File: config.mk
export PLATFORM = ihp-sg13g2
export DESIGN_NAME = cdb_arbiter
export DESIGN_NICKNAME = d
export VERILOG_FILES = /design/src/rtl/cdb_arbiter.sv
export SDC_FILE = /design/constraint.sdc
export NUM_CORES = 1
export LEC_CHECK = 0
export BUFFER_PORTS_ARGS = -buffer_cell sg13g2_buf_4
export CAP_MARGIN = 20
export CORE_MARGIN = 35
export CORE_UTILIZATION = 55
export CTS_CLUSTER_DIAMETER = 120
export DETAILED_ROUTE_END_ITERATION = 7
export PLACE_DENSITY = 0.82
export RECOVER_POWER = 100
export SLEW_MARGIN = 15
export SYNTH_ARGS = -nofsm -noshare
export SYNTH_HDL_FRONTEND = slang
export SYNTH_SLANG_ARGS = --single-unit
File: constraint.sdc
create_clock -name clk -period 1.45 [get_ports clk]
set_input_delay 0.145 -clock clk [delete_from_list [all_inputs] [get_ports clk]]
set_output_delay 0.145 -clock clk [all_outputs]
set_load 0.05 [all_outputs]
File: src/rtl/cdb_arbiter.sv
// cdb_arbiter: Common Data Bus arbiter for the four execution units
// (0 ALU, 1 MUL, 2 DIV, 3 LD/ST). Each unit owns a one-entry holding
// buffer; a round-robin arbiter broadcasts one buffered result per cycle
// on the registered CDB. issueblk_done tells the issue queue when the
// unit's buffer can take its next result.
module cdb_arbiter #(
  parameter int DATA_W = 32,
  parameter int TAG_W  = 6
) (
  input  logic                clk,
  input  logic                rst_n,
  input  logic [3:0]          req_valid,
  input  logic [4*TAG_W-1:0]  req_tag,
  input  logic [4*DATA_W-1:0] req_data,
  output logic [3:0]          issueblk_done,
  output logic                CDB_valid,
  output logic [TAG_W-1:0]    CDB_tag,
  output logic [DATA_W-1:0]   CDB_data,
  output logic [1:0]          CDB_src
);

  localparam int N = 4;

  logic [N-1:0]      full;
  logic [1:0]        rr_ptr;
  logic [TAG_W-1:0]  buf_tag  [N];
  logic [DATA_W-1:0] buf_data [N];

  logic [N-1:0]      gnt;
  logic [1:0]        gnt_idx;
  logic [N-1:0]      accept;

  // Round-robin grant: first full buffer found scanning up from rr_ptr.
  always_comb begin
    logic       found;
    logic [1:0] idx;
    // NOTE: every variable gets a default before the loop so no path
    // leaves it unassigned; otherwise synthesis infers a latch.
    gnt     = '0;
    gnt_idx = rr_ptr;
    found   = 1'b0;
    idx     = rr_ptr;
    for (int k = 0; k < N; k++) begin
      idx = rr_ptr + 2'(k);
      if (!found && full[idx]) begin
        gnt[idx] = 1'b1;
        gnt_idx  = idx;
        found    = 1'b1;
      end
    end
  end

  // A unit may deliver when its buffer is empty or is draining this cycle.
  assign issueblk_done = ~full | gnt;
  assign accept        = req_valid & issueblk_done;

  // Occupancy, pointer and CDB output registers.
  always_ff @(posedge clk or negedge rst_n) begin
    if (!rst_n) begin
      full      <= '0;
      rr_ptr    <= '0;
      CDB_valid <= 1'b0;
      CDB_tag   <= '0;
      CDB_data  <= '0;
      CDB_src   <= '0;
    end else begin
      // NOTE: non-blocking assignments keep every register reading the
      // pre-edge state, so drain and refill of one buffer do not race.
      for (int i = 0; i < N; i++) begin
        if (accept[i])   full[i] <= 1'b1;
        else if (gnt[i]) full[i] <= 1'b0;
      end
      CDB_valid <= |gnt;
      if (|gnt) begin
        rr_ptr   <= gnt_idx + 2'd1;
        CDB_tag  <= buf_tag[gnt_idx];
        CDB_data <= buf_data[gnt_idx];
        CDB_src  <= gnt_idx;
      end
    end
  end

  // Result capture into the holding buffers.
  // NOTE: the buffer storage has no reset; full[] qualifies its contents,
  // so only the occupancy bits need clearing.
  always_ff @(posedge clk) begin
    for (int i = 0; i < N; i++) begin
      if (accept[i] && rst_n) begin
        buf_tag[i]  <= req_tag[i*TAG_W +: TAG_W];
        buf_data[i] <= req_data[i*DATA_W +: DATA_W];
      end
    end
  end

endmodule

==> results of run 1 <==
-- per-layer routing --
metal	share of wire	wire, um	up-vias
Metal3	0.41	18400	221
Metal5	0	0	-
Metal1	-	-	3646
Metal2	0.55	24600	3444
Metal4	0.042	1890	0
-- Yosys cell counts (all sizes together) --
| library cell | count |
|---|---|
| a21o | 3 |
| a21oi | 7 |
| a221oi | 2 |
| a22oi | 39 |
| and3 | 3 |
| buf | 56 |
| dfrbpq | 199 |
| inv | 7 |
| mux2 | 190 |
| nand2 | 3 |
| nand2b | 9 |
| nand3 | 116 |
| nand3b | 1 |
| nor2 | 10 |
| nor2b | 2 |
| nor3 | 1 |
| nor4 | 1 |
| o21ai | 6 |
| or2 | 2 |
| or3 | 1 |
| tiehi | 1 |
-- power breakdown --
group          total, mW  switching, mW  internal (mW)
clock network       5.03           1.74           3.29
logic               9.77           4.75           5.03
registers           12.5           1.16           11.4
-- final cells by class --
type | count | share of cell area
Clock buffer | 49 | 0.0609
Clock inverter | 7 | 0.00154
Inverter | 7 | 0.00184
Multi-Input combinational cell | 396 | 0.221
Sequential cell | 199 | 0.395
Tie cell | 152 | 0.0447
Timing Repair Buffer | 472 | 0.275
-- state kept, by name, summed over array words and instances (netlist names) --
name and cells:
CDB_valid 1, CDB_data 32, buf_tag 24, CDB_src 2
buf_data 128, CDB_tag 6, rr_ptr 2, full 4
-- worst min-delay path, stage by stage (launching register included) --
cell	delay, ns
dfrbpq_1	0.18
nand3_1	0.04
nand3_1	0.05
-- logic make-up after synthesis --
family	after synthesis	share of synthesized area
flops	199	0.591
simple gates	149	0.0828
buf+inv	63	0.0788
compound gates	57	0.0376
other cells	1	0.000440
mux	190	0.210
-- final timing paths --
kind / slack, ns / end / depth (start not counted)
worst max-delay path: -0.02 / CDB_tag[1]$_DFFE_PN0P_ / 9
worst min-delay path: 0.31 / CDB_data[16]$_DFFE_PN0P_ / 2
worst max register to register: -0.02 / CDB_tag[1]$_DFFE_PN0P_ / 9
worst min register to register: 0.31 / CDB_data[16]$_DFFE_PN0P_ / 2
max in group asynchronous: 0.11 / CDB_data[5]$_DFFE_PN0P_ / 5
min in group asynchronous: 0.48 / full[0]$_DFFE_PN0P_ / 2
-- per-stage QoR --
step	utilization	instance area, sq um	worst slack, ns	hold slack [ns]	TNS, ns
after floorplan	-	17600	-0.158	0.242	-5.87
after global placement	0.692	20300	-0.0310	0.286	-0.0530
after detailed placement	0.692	20300	-0.0850	0.287	-1.32
after CTS	0.832	24500	0.00584	0.299	0
after global routing	0.840	24700	-0.0902	0.306	-2.69
final	0.840	24700	-0.0242	0.307	-0.142
-- timing repair --
action                                  4_1_cts  5_1_grt
endpoints found under the setup margin       31      102
hold buffers                                157        0
endpoints found under the hold margin       158        0
gates resized for setup                       4       34
setup buffers                                 3       13
pin swaps                                     2        7
==> summary.txt, run 1 <==
Die
  • Chip height: around 240 um
  • Die area: between 50000 and 60000 sq um
  • N_taps: 0
  • IO Count: 203
  • Rows: 45
  • Die extent in x: 243 um
  • Placeable Area: just under 30000 sq um
  • Initial Utilization: 0.562

Logic synthesis
  • Mapped Area: 16500 sq um
  • Mapped Cells: approximately 660
  • Syn Area/Cell: 25.0 sq um
  • Synth top area share: 0.591
  • Synth unique cells: 32
  • Register area share after synthesis: 0.591
  • YS warnings: 1
  • Largest area contributor in the synthesized netlist: dfrbpq_1
  • Largest cells by area after synthesis: dfrbpq_1, mux2_1, nand3_1, buf_16, buf_8
  • Post-synthesis register bit count: 199

Worst setup path
  • CP most frequent cell: buf_8
  • Slowest stage delay, CP: 0.23 ns
  • Critical path class: reg -> reg
  • Critical path arrival: between 1.5 and 2 ns
  • Family with the most delay on the worst path: compound AO/OA/AOI/OAI gates
  • Slowest cell on crit path: dfrbpq_2
  • Setup crit end kind: register
  • CP Launch Type: register
  • Crit Path Max Fanout: 8
  • Crit Reg-Reg Startpoint: rr_ptr[0]$_DFFE_PN0P_
  • CP startpoint: rr_ptr[0]$_DFFE_PN0P_
  • Worst path cell trace: nand2b_2, a21oi_2, a221oi_1, buf_2, buf_8, buf_8, mux2_1, a22oi_1, nand3_1
  • Worst Path Required: approximately 1.7 ns
  • WP buf/inv: 3

GRT
  • Metal4 Resource Use GR: 0.00528
  • Gr ovfl total: 0
  • Initial antenna violation count: 0
  • Pin count of the biggest net entering global routing: 17
  • GRT Overall Usage: 0.0972
  • First-pass GRT wire length: 62600 um
  • Metal2 Usage GRT: 0.252
  • GRT Metal3 Usage: 0.143
  • Gr busiest metal: Metal2
  • Number of global-route vias before repair: 7678

Drt
  • Final ANT Viol Nets: 0
  • Drt first pass iters: 4
  • Total wire length: 44900 um
  • DRC viols: 0
  • Vias per cell: 5.70
  • WL/cell: 35.1 um
  • Vias: 7311
  • Starting DRT DRC Count: 354

Placed design
  • DP Cell Count: 1053
  • DP HPWL: ~31000 um
  • GPL Wtd Cong: 0.548
  • Port bufs: 202

Outcome
  • Status: complete, but fails checks
  • Failing checks: fanout limit, setup timing

Final layout
  • Post-route insts no fill: approximately 1300
  • Share of cells above drive strength 1: 0.259
  • Nets: 1435
  • Fillers: 879
  • Area Overhead vs Synth: 49.7%
  • Area of the multi-input gates: about 5500 sq um
  • Area occupied by registers: 9760 sq um
  • Antenna cells: 0
  • Most used cells in the layout excluding fill and tap cells: buf_4, dfrbpq_1, mux2_1
  • Commonest non-fill, non-tap cell in the layout: buf_4

Clocking
  • Clock-pin transition on the worst setup and hold timing paths: 0.03 ns
  • CTS tree: done
  • Clk Latency, worst-skew pair: 0.38 ns
  • CTS buffer count: 49
  • Clock Tree Buf Depth: 3
  • Clock root cell: buf_8
  • H-tree levels: 5
  • Clock sinks: around 200

Power
  • Peak VDD IR: between 30 and 40 mV
  • Total power: between 20 and 30 mW
  • Power per cell area: approximately 1100 nW/um^2
  • Lkg Pwr: approximately 580 nW

STA
  • Final Max Tran Viols: 0
  • Setup ws final: -0.0242 ns
  • Post-layout minimum cycle time: 1.47 ns
  • Setup violators final: 16
  • Slew @ Worst Pin: approximately 0.4 ns
  • Fin crit share: 1.02
  • Max-fanout violation count: 1
  • Final Hold Vio Count: 0
  • Fmax: 678 MHz
  • Slew HR: 0.836
  • RSZ-0062 raised after global routing: true
  • Worst Skew: 0.0100 ns

Worst hold path
  • Hold_sp: buf_data[3][16]$_DFFE_PP_
  • Min-delay worst type: reg -> reg

Job
  • Max-Cap Viols: 0
No activity file was read; power rests on OpenSTA's default activity.
==> run 2, diff against run 1 <==
Settings changed: BUFFER_PORTS_ARGS -buffer_cell sg13g2_buf_4 to -buffer_cell sg13g2_buf_2.
==> run 2 against run 1 <==
The flow still finishes with violations (fanout limit, setup timing). Clock power fell by 0.8%. Sequential power about the same. Non-clock buffer count is 13 lower. Cell count shrank 0.94%. Combinational power fell by 5.8%. Register-to-register slack improved by 0.02 ns. Clock skew is 0.0037 ns lower. Routed wire length shrank 1.6%. First-iteration DRC count grew 1.4%. Global-route usage down 0.098 points. Highest routed layer is now Metal5.
==> summary.txt, run 2 (same netlist as run 1, synthesis figures left out) <==
Power
  • Power per cell area: 1140 nW/um^2
  • Peak VDD IR: ~20 mV
  • Lkg Pwr: 623 nW
  • Total power: 26.7 mW

Final layout
  • Biggest regs: buf_data: 128 flops, CDB_data: 32 flops, buf_tag: 24 flops
  • Max reg flops: 128
  • Fillers: slightly below 1000
  • Antenna cells: 0
  • Final core occ: 0.798
  • Area Overhead vs Synth: 42.1%
  • Share of cells above drive strength 1: 0.256
  • Commonest non-fill, non-tap cell in the layout: buf_2
  • Top reg by flops: buf_data
  • Most used cells in the layout excluding fill and tap cells: buf_2, dfrbpq_1, mux2_1
  • Nets: 1422

Worst setup path
  • Crit Reg-Reg Startpoint: rr_ptr[0]$_DFFE_PN0P_
  • Setup crit end kind: register
  • Worst flop-to-flop path endpoint: CDB_data[20]$_DFFE_PN0P_
  • Critical path class: reg -> reg
  • Slowest stage delay, CP: about 0.22 ns
  • Crit Path Max Fanout: 7
  • CP Launch Type: register
  • Worst Path Required: 1.67 ns
  • Worst Reg2Reg Path Length in Cells: 8
  • Slowest cell on crit path: dfrbpq_2
  • Worst path cell trace: inv_1, a221oi_1, nand2b_1, nand2_1, buf_4, buf_2, a22oi_1, nand3_1
  • WP buf/inv: 3
  • R2R setup slack: -0.004 ns
  • Family with the most delay on the worst path: buffers and inverters
  • Critical path arrival: around 1.7 ns

Placed design
  • DP HPWL: 31100 um
  • Post-Place Setup Slack: -0.128 ns
  • GPL Wtd Cong: ~0.55
  • Port bufs: 202

Drt
  • Starting DRT DRC Count: 359
  • Drt first pass iters: 4
  • Total wire length: 44200 um
  • Vias per cell: 5.80
  • Vias: 7360
  • Final ANT Viol Nets: 0
  • WL/cell: 34.8 um
  • DRC viols: 0

GRT
  • GRT Overall Usage: 0.0962
  • Pin count of the biggest net entering global routing: 17
  • Initial antenna violation count: 0
  • Number of global-route vias before repair: 7598
  • First-pass GRT wire length: 62000 um
  • Gr ovfl total: 0

STA
  • Final Max Tran Viols: 0
  • Setup ws final: -0.00374 ns
  • RSZ-0062 raised after global routing: true
  • Total negative slack: -0.00374 ns
  • Max-fanout violation count: 1
  • Slew @ Worst Pin: 0.298 ns
  • Post-layout minimum cycle time: 1.45 ns
  • Fmax: 688 MHz
  • Worst Skew: 0.00636 ns
  • Slew HR: 0.881
  • Final Hold Vio Count: 0
  • Fin crit share: 1.00
  • Setup violators final: 1

Die
  • Chip height: 243 um
  • Initial Utilization: 0.562
  • Rows: 45
  • IO Count: between 200 and 250
  • Die extent in x: between 200 and 250 um
  • N_taps: 0
  • Die area: between 50000 and 60000 sq um
  • Placeable Area: 29400 sq um

Worst hold path
  • Hold_sp: buf_tag[3][3]$_DFFE_PP_
  • Worst Hold End: CDB_tag[3]$_DFFE_PN0P_
  • Hold path depth: 2
  • Min-delay worst type: reg -> reg

Clocking
  • Clock root cell: buf_8
  • Clock sinks: 199
  • Clock Tree Buf Depth: 3
  • CTS tree: done
  • CTS buffer count: 49
  • Clk Latency, worst-skew pair: approximately 0.37 ns
  • H-tree levels: 5
  • Clock-pin transition on the worst setup and hold timing paths: 0.03 ns

Outcome
  • Status: complete, but fails checks
  • Failing checks: fanout limit, setup timing

Job
  • Max-Cap Viols: 0
==> run 2: cell types whose count changed in the layout (fill, tap and decap cells not counted), moves of 2 or more <==
cell   delta
buf_2   +201
buf_4   -197
buf_1    -11
buf_8     -5
inv_1     +2
inv_2     -2
==> run 2: worst register-to-register path: stages (launching register included) <==
cell and delay, ns:
dfrbpq_2 0.22, inv_1 0.11, a221oi_1 0.20, nand2b_1 0.13
nand2_1 0.11, buf_4 0.14, buf_2 0.14, a22oi_1 0.12
nand3_1 0.15
==> run 2: where the power goes <==
| part | internal [mW] | switching (mW) | total, mW |
|---|---|---|---|
| Combinational | 4.57 | 4.62 | 9.20 |
| Clock | 3.30 | 1.70 | 4.99 |
| Sequential | 11.4 | 1.14 | 12.5 |
==> run 2: worst max-delay path by stage <==
| stage | from | endpoint | slack, ns | cells past startpoint |
|---|---|---|---|---|
| detailed placement | rr_ptr[1]$_DFFE_PN0P_ | CDB_data[3]$_DFFE_PN0P_ | -0.13 | 8 |
| floorplan | rr_ptr[0]$_DFFE_PN0P_ | buf_data[0][0]$_DFFE_PP_ | -0.16 | 9 |
| CTS | full[0]$_DFFE_PN0P_ | issueblk_done[2] | 0.007 | 5 |
| global placement | full[2]$_DFFE_PN0P_ | CDB_data[16]$_DFFE_PN0P_ | -0.02 | 7 |
| finish | rr_ptr[0]$_DFFE_PN0P_ | CDB_data[20]$_DFFE_PN0P_ | -0.004 | 8 |
| global route | rr_ptr[0]$_DFFE_PN0P_ | CDB_data[20]$_DFFE_PN0P_ | -0.09 | 8 |
==> run 2: layout make-up <==
class	count	area [sq um]	share of cell area
tie	152	1100	0.0470
clock buffer	50	1510	0.0644
inverter	7	41.7	0.00178
sequential	199	9760	0.416
timing repair buffer	459	5550	0.237
multi-input combinational	396	5460	0.233
clock inverter	7	38.1	0.00162
==> run 2: per-stage QoR <==
stage,hold slack (ns),area (sq um),std cells
floorplan,0.242,17600,810
global placement,0.291,19100,1049
detailed placement,0.300,19100,1049
CTS,0.291,23300,1265
global route,0.296,23500,1270
finish,0.308,23500,1270
==> run 2: timing repair <==
item,4_1_cts,5_1_grt
setup endpoints to repair,34,49
hold buffers,157,0
resized for setup,12,21
setup buffers,2,5
pin swaps,2,15
hold endpoints to repair,159,0
==> run 2: routing by layer <==
layer / routed length (um) / vias up / global-route usage
Metal1: - / 3638 / -
Metal2: 23900 / 3459 / 0.247
Metal3: 18000 / 261 / 0.142
Metal4: 2300 / 2 / 0.00734
Metal5: 15 / - / 0
==> run 3, diff against run 2 <==
Settings changed: CORE_UTILIZATION 55 to 45, CTS_BUF_LIST from default to sg13g2_buf_8, PLACE_DENSITY 0.82 to 0.69.
==> run 3 against run 2 <==
The run ends with fanout limit unresolved. Count of clock-buffer cells in the layout decreased by 1. Critical path depth increased by 1. Flip-flop and latch count unchanged. Fmax increased by 4.6%. Hold slack got worse by 0.28 ns. Sequential power about the same. Non-clock buffer count decreased by 132. Routed wire length decreased by 14%. Register-to-register slack improved by 0.06 ns. Core utilization decreased by 21 points. Critical path type unchanged. Largest power group unchanged.
==> summary.txt, run 3 (same netlist as run 1, synthesis figures left out) <==
GRT
  • Number of global-route vias before repair: 6761
  • First-pass GRT wire length: 53700 um
  • Gr ovfl total: 0
  • Initial antenna violation count: 0
  • Pin count of the biggest net entering global routing: 17
  • GRT Overall Usage: 0.0714

Job
  • Max-Cap Viols: 0

Worst hold path
  • Hold_sp: req_data[55]
  • Worst Hold End: buf_data[1][23]$_DFFE_PP_
  • Hold path depth: 2
  • Min-delay worst type: in -> reg

Drt
  • Vias: 6267
  • Drt first pass iters: 4
  • Vias per cell: 5.51
  • Total wire length: 38100 um
  • Final ANT Viol Nets: 0
  • Starting DRT DRC Count: 338
  • DRC viols: 0
  • WL/cell: 33.5 um
  • Metal3 wire len: 18200 um
  • WL Metal2: 19500 um
  • Metal4 wire length: between 300 and 400 um
  • Top Layer Used: Metal4

Die
  • Die extent in x: 262 um
  • Die area: 68400 sq um
  • Chip height: 262 um
  • Initial Utilization: 0.467
  • Rows: 49
  • N_taps: 0
  • Placeable Area: about 35000 sq um
  • IO Count: 203

STA
  • Setup ws final: about 0.06 ns
  • Worst Skew: 0.00495 ns
  • Fmax: 720 MHz
  • Hold WS: between 0.02 and 0.03 ns
  • Max-fanout violation count: 1
  • Fin crit share: 0.958
  • Post-layout minimum cycle time: roughly 1.4 ns
  • Setup violators final: 0
  • Final Max Tran Viols: 0
  • Slew HR: 0.896
  • RSZ-0062 raised after global routing: true
  • Final Hold Vio Count: 0
  • Slew @ Worst Pin: 0.261 ns

Worst setup path
  • CP startpoint: rr_ptr[0]$_DFFE_PN0P_
  • Critical path class: reg -> reg
  • Worst Reg2Reg Path Length in Cells: 9
  • Setup crit end kind: register
  • R2R setup slack: 0.06 ns
  • Critical path arrival: 1.57 ns
  • Worst flop-to-flop path endpoint: CDB_data[24]$_DFFE_PN0P_
  • Worst Path Required: 1.63 ns
  • CP Launch Type: register
  • Crit Reg-Reg Startpoint: rr_ptr[0]$_DFFE_PN0P_
  • Crit Path Max Fanout: 8

Placed design
  • Port bufs: 202
  • DP HPWL: 31200 um
  • GPL Wtd Cong: between 0.5 and 0.6
  • Post-Place Setup Slack: 0.000288 ns

Final layout
  • Share of cells above drive strength 1: 0.289
  • Area occupied by registers: approximately 9800 sq um
  • Commonest non-fill, non-tap cell in the layout: buf_2
  • Max reg flops: 128
  • Most used cells in the layout excluding fill and tap cells: buf_2, dfrbpq_1, mux2_1
  • Top reg by flops: buf_data
  • Nets: 1290
  • Fillers: 1789
  • Area Overhead vs Synth: 27.0%
  • Biggest regs: buf_data: 128 flops, CDB_data: 32 flops, buf_tag: 24 flops
  • Area of the multi-input gates: 5460 sq um
  • Antenna cells: 0

Clocking
  • Clock Tree Buf Depth: 3
  • Clock sinks: 199
  • H-tree levels: 5
  • Clock root cell: buf_8
  • Clk Latency, worst-skew pair: between 0.3 and 0.4 ns
  • CTS tree: done
  • Clock-pin transition on the worst setup and hold timing paths: 0.03 ns
  • CTS buffer count: 49

Outcome
  • Status: complete, but fails checks
  • Failing checks: fanout limit

Power
  • Power per cell area: 1190 nW/um^2
  • Peak VDD IR: 13.9 mV
  • Lkg Pwr: 1060 nW
==> run 3: changes by cell type in the layout (fill, tap and decap cells not counted), moves of 2 or more <==
cell	before	now
buf_16	16	0
buf_2	221	217
buf_4	14	16
dlygate4sd3_1	157	20
buf_1	50	53
buf_8	51	70
==> run 3: per-layer routing <==
| metal | vias to the layer above | GRT usage |
|---|---|---|
| Metal1 | 3355 | - |
| Metal2 | 2838 | 0.163 |
| Metal3 | 74 | 0.126 |
| Metal4 | 0 | 0.000739 |
| Metal5 | - | 0 |
==> run 3: worst max path at each step <==
stage          slack, ns                  endpoint
6_report            0.06  CDB_data[24]$_DFFE_PN0P_
3_3_place_gp        0.02  CDB_data[24]$_DFFE_PN0P_
2_1_floorplan      -0.16  buf_data[0][0]$_DFFE_PP_
5_1_grt            -0.05   CDB_data[7]$_DFFE_PN0P_
4_1_cts           -0.007  CDB_data[12]$_DFFE_PN0P_
3_5_place_dp      0.0003   CDB_data[1]$_DFFE_PN0P_
==> run 3: timing repair <==
item                                    CTS  global route
hold endpoints to repair                  3            17
setup buffers                             0            10
resized for setup                         1            19
endpoints found under the setup margin    1            94
hold buffers                              3            17
pin swaps                                 0            11
==> run 3: final cells by class <==
cell class | instances | share of cell area
tie cells | 152 | 0.0526
clock buffers | 49 | 0.0551
inverters | 7 | 0.00199
flip-flops and latches | 199 | 0.465
repair buffers | 327 | 0.163
clock inverters | 7 | 0.00182
multi-input cells | 396 | 0.260
==> run 3: critical path: stages (launching register included) <==
cell      delay, ns
dfrbpq_2       0.22
nand2b_2       0.13
a21oi_2        0.08
a221oi_1       0.14
buf_4          0.18
buf_8          0.09
buf_8          0.08
mux2_1         0.16
a22oi_1        0.09
nand3_1        0.09
==> run 3: stage by stage <==
stage / setup TNS (ns) / instance area, sq um / instances / util / power [mW]
4_1_cts: -0.0136 / 20500 / 1110 / 0.580 / 24.9
6_report: 0 / 21000 / 1137 / 0.593 / 25.0
3_5_place_dp: 0 / 19300 / 1051 / 0.545 / 20.8
3_3_place_gp: 0 / 19300 / 1051 / 0.545 / 20.7
5_1_grt: -0.731 / 21000 / 1137 / 0.593 / 26.2
2_1_floorplan: -5.87 / 17600 / 810 / - / 19.0
==> run 3: where the power goes <==
group / internal, mW / switching (mW)
combinational: 4.30 / 4.30
clock: 2.49 / 1.53
sequential: 11.4 / 1.03
total: 18.2 / 6.85
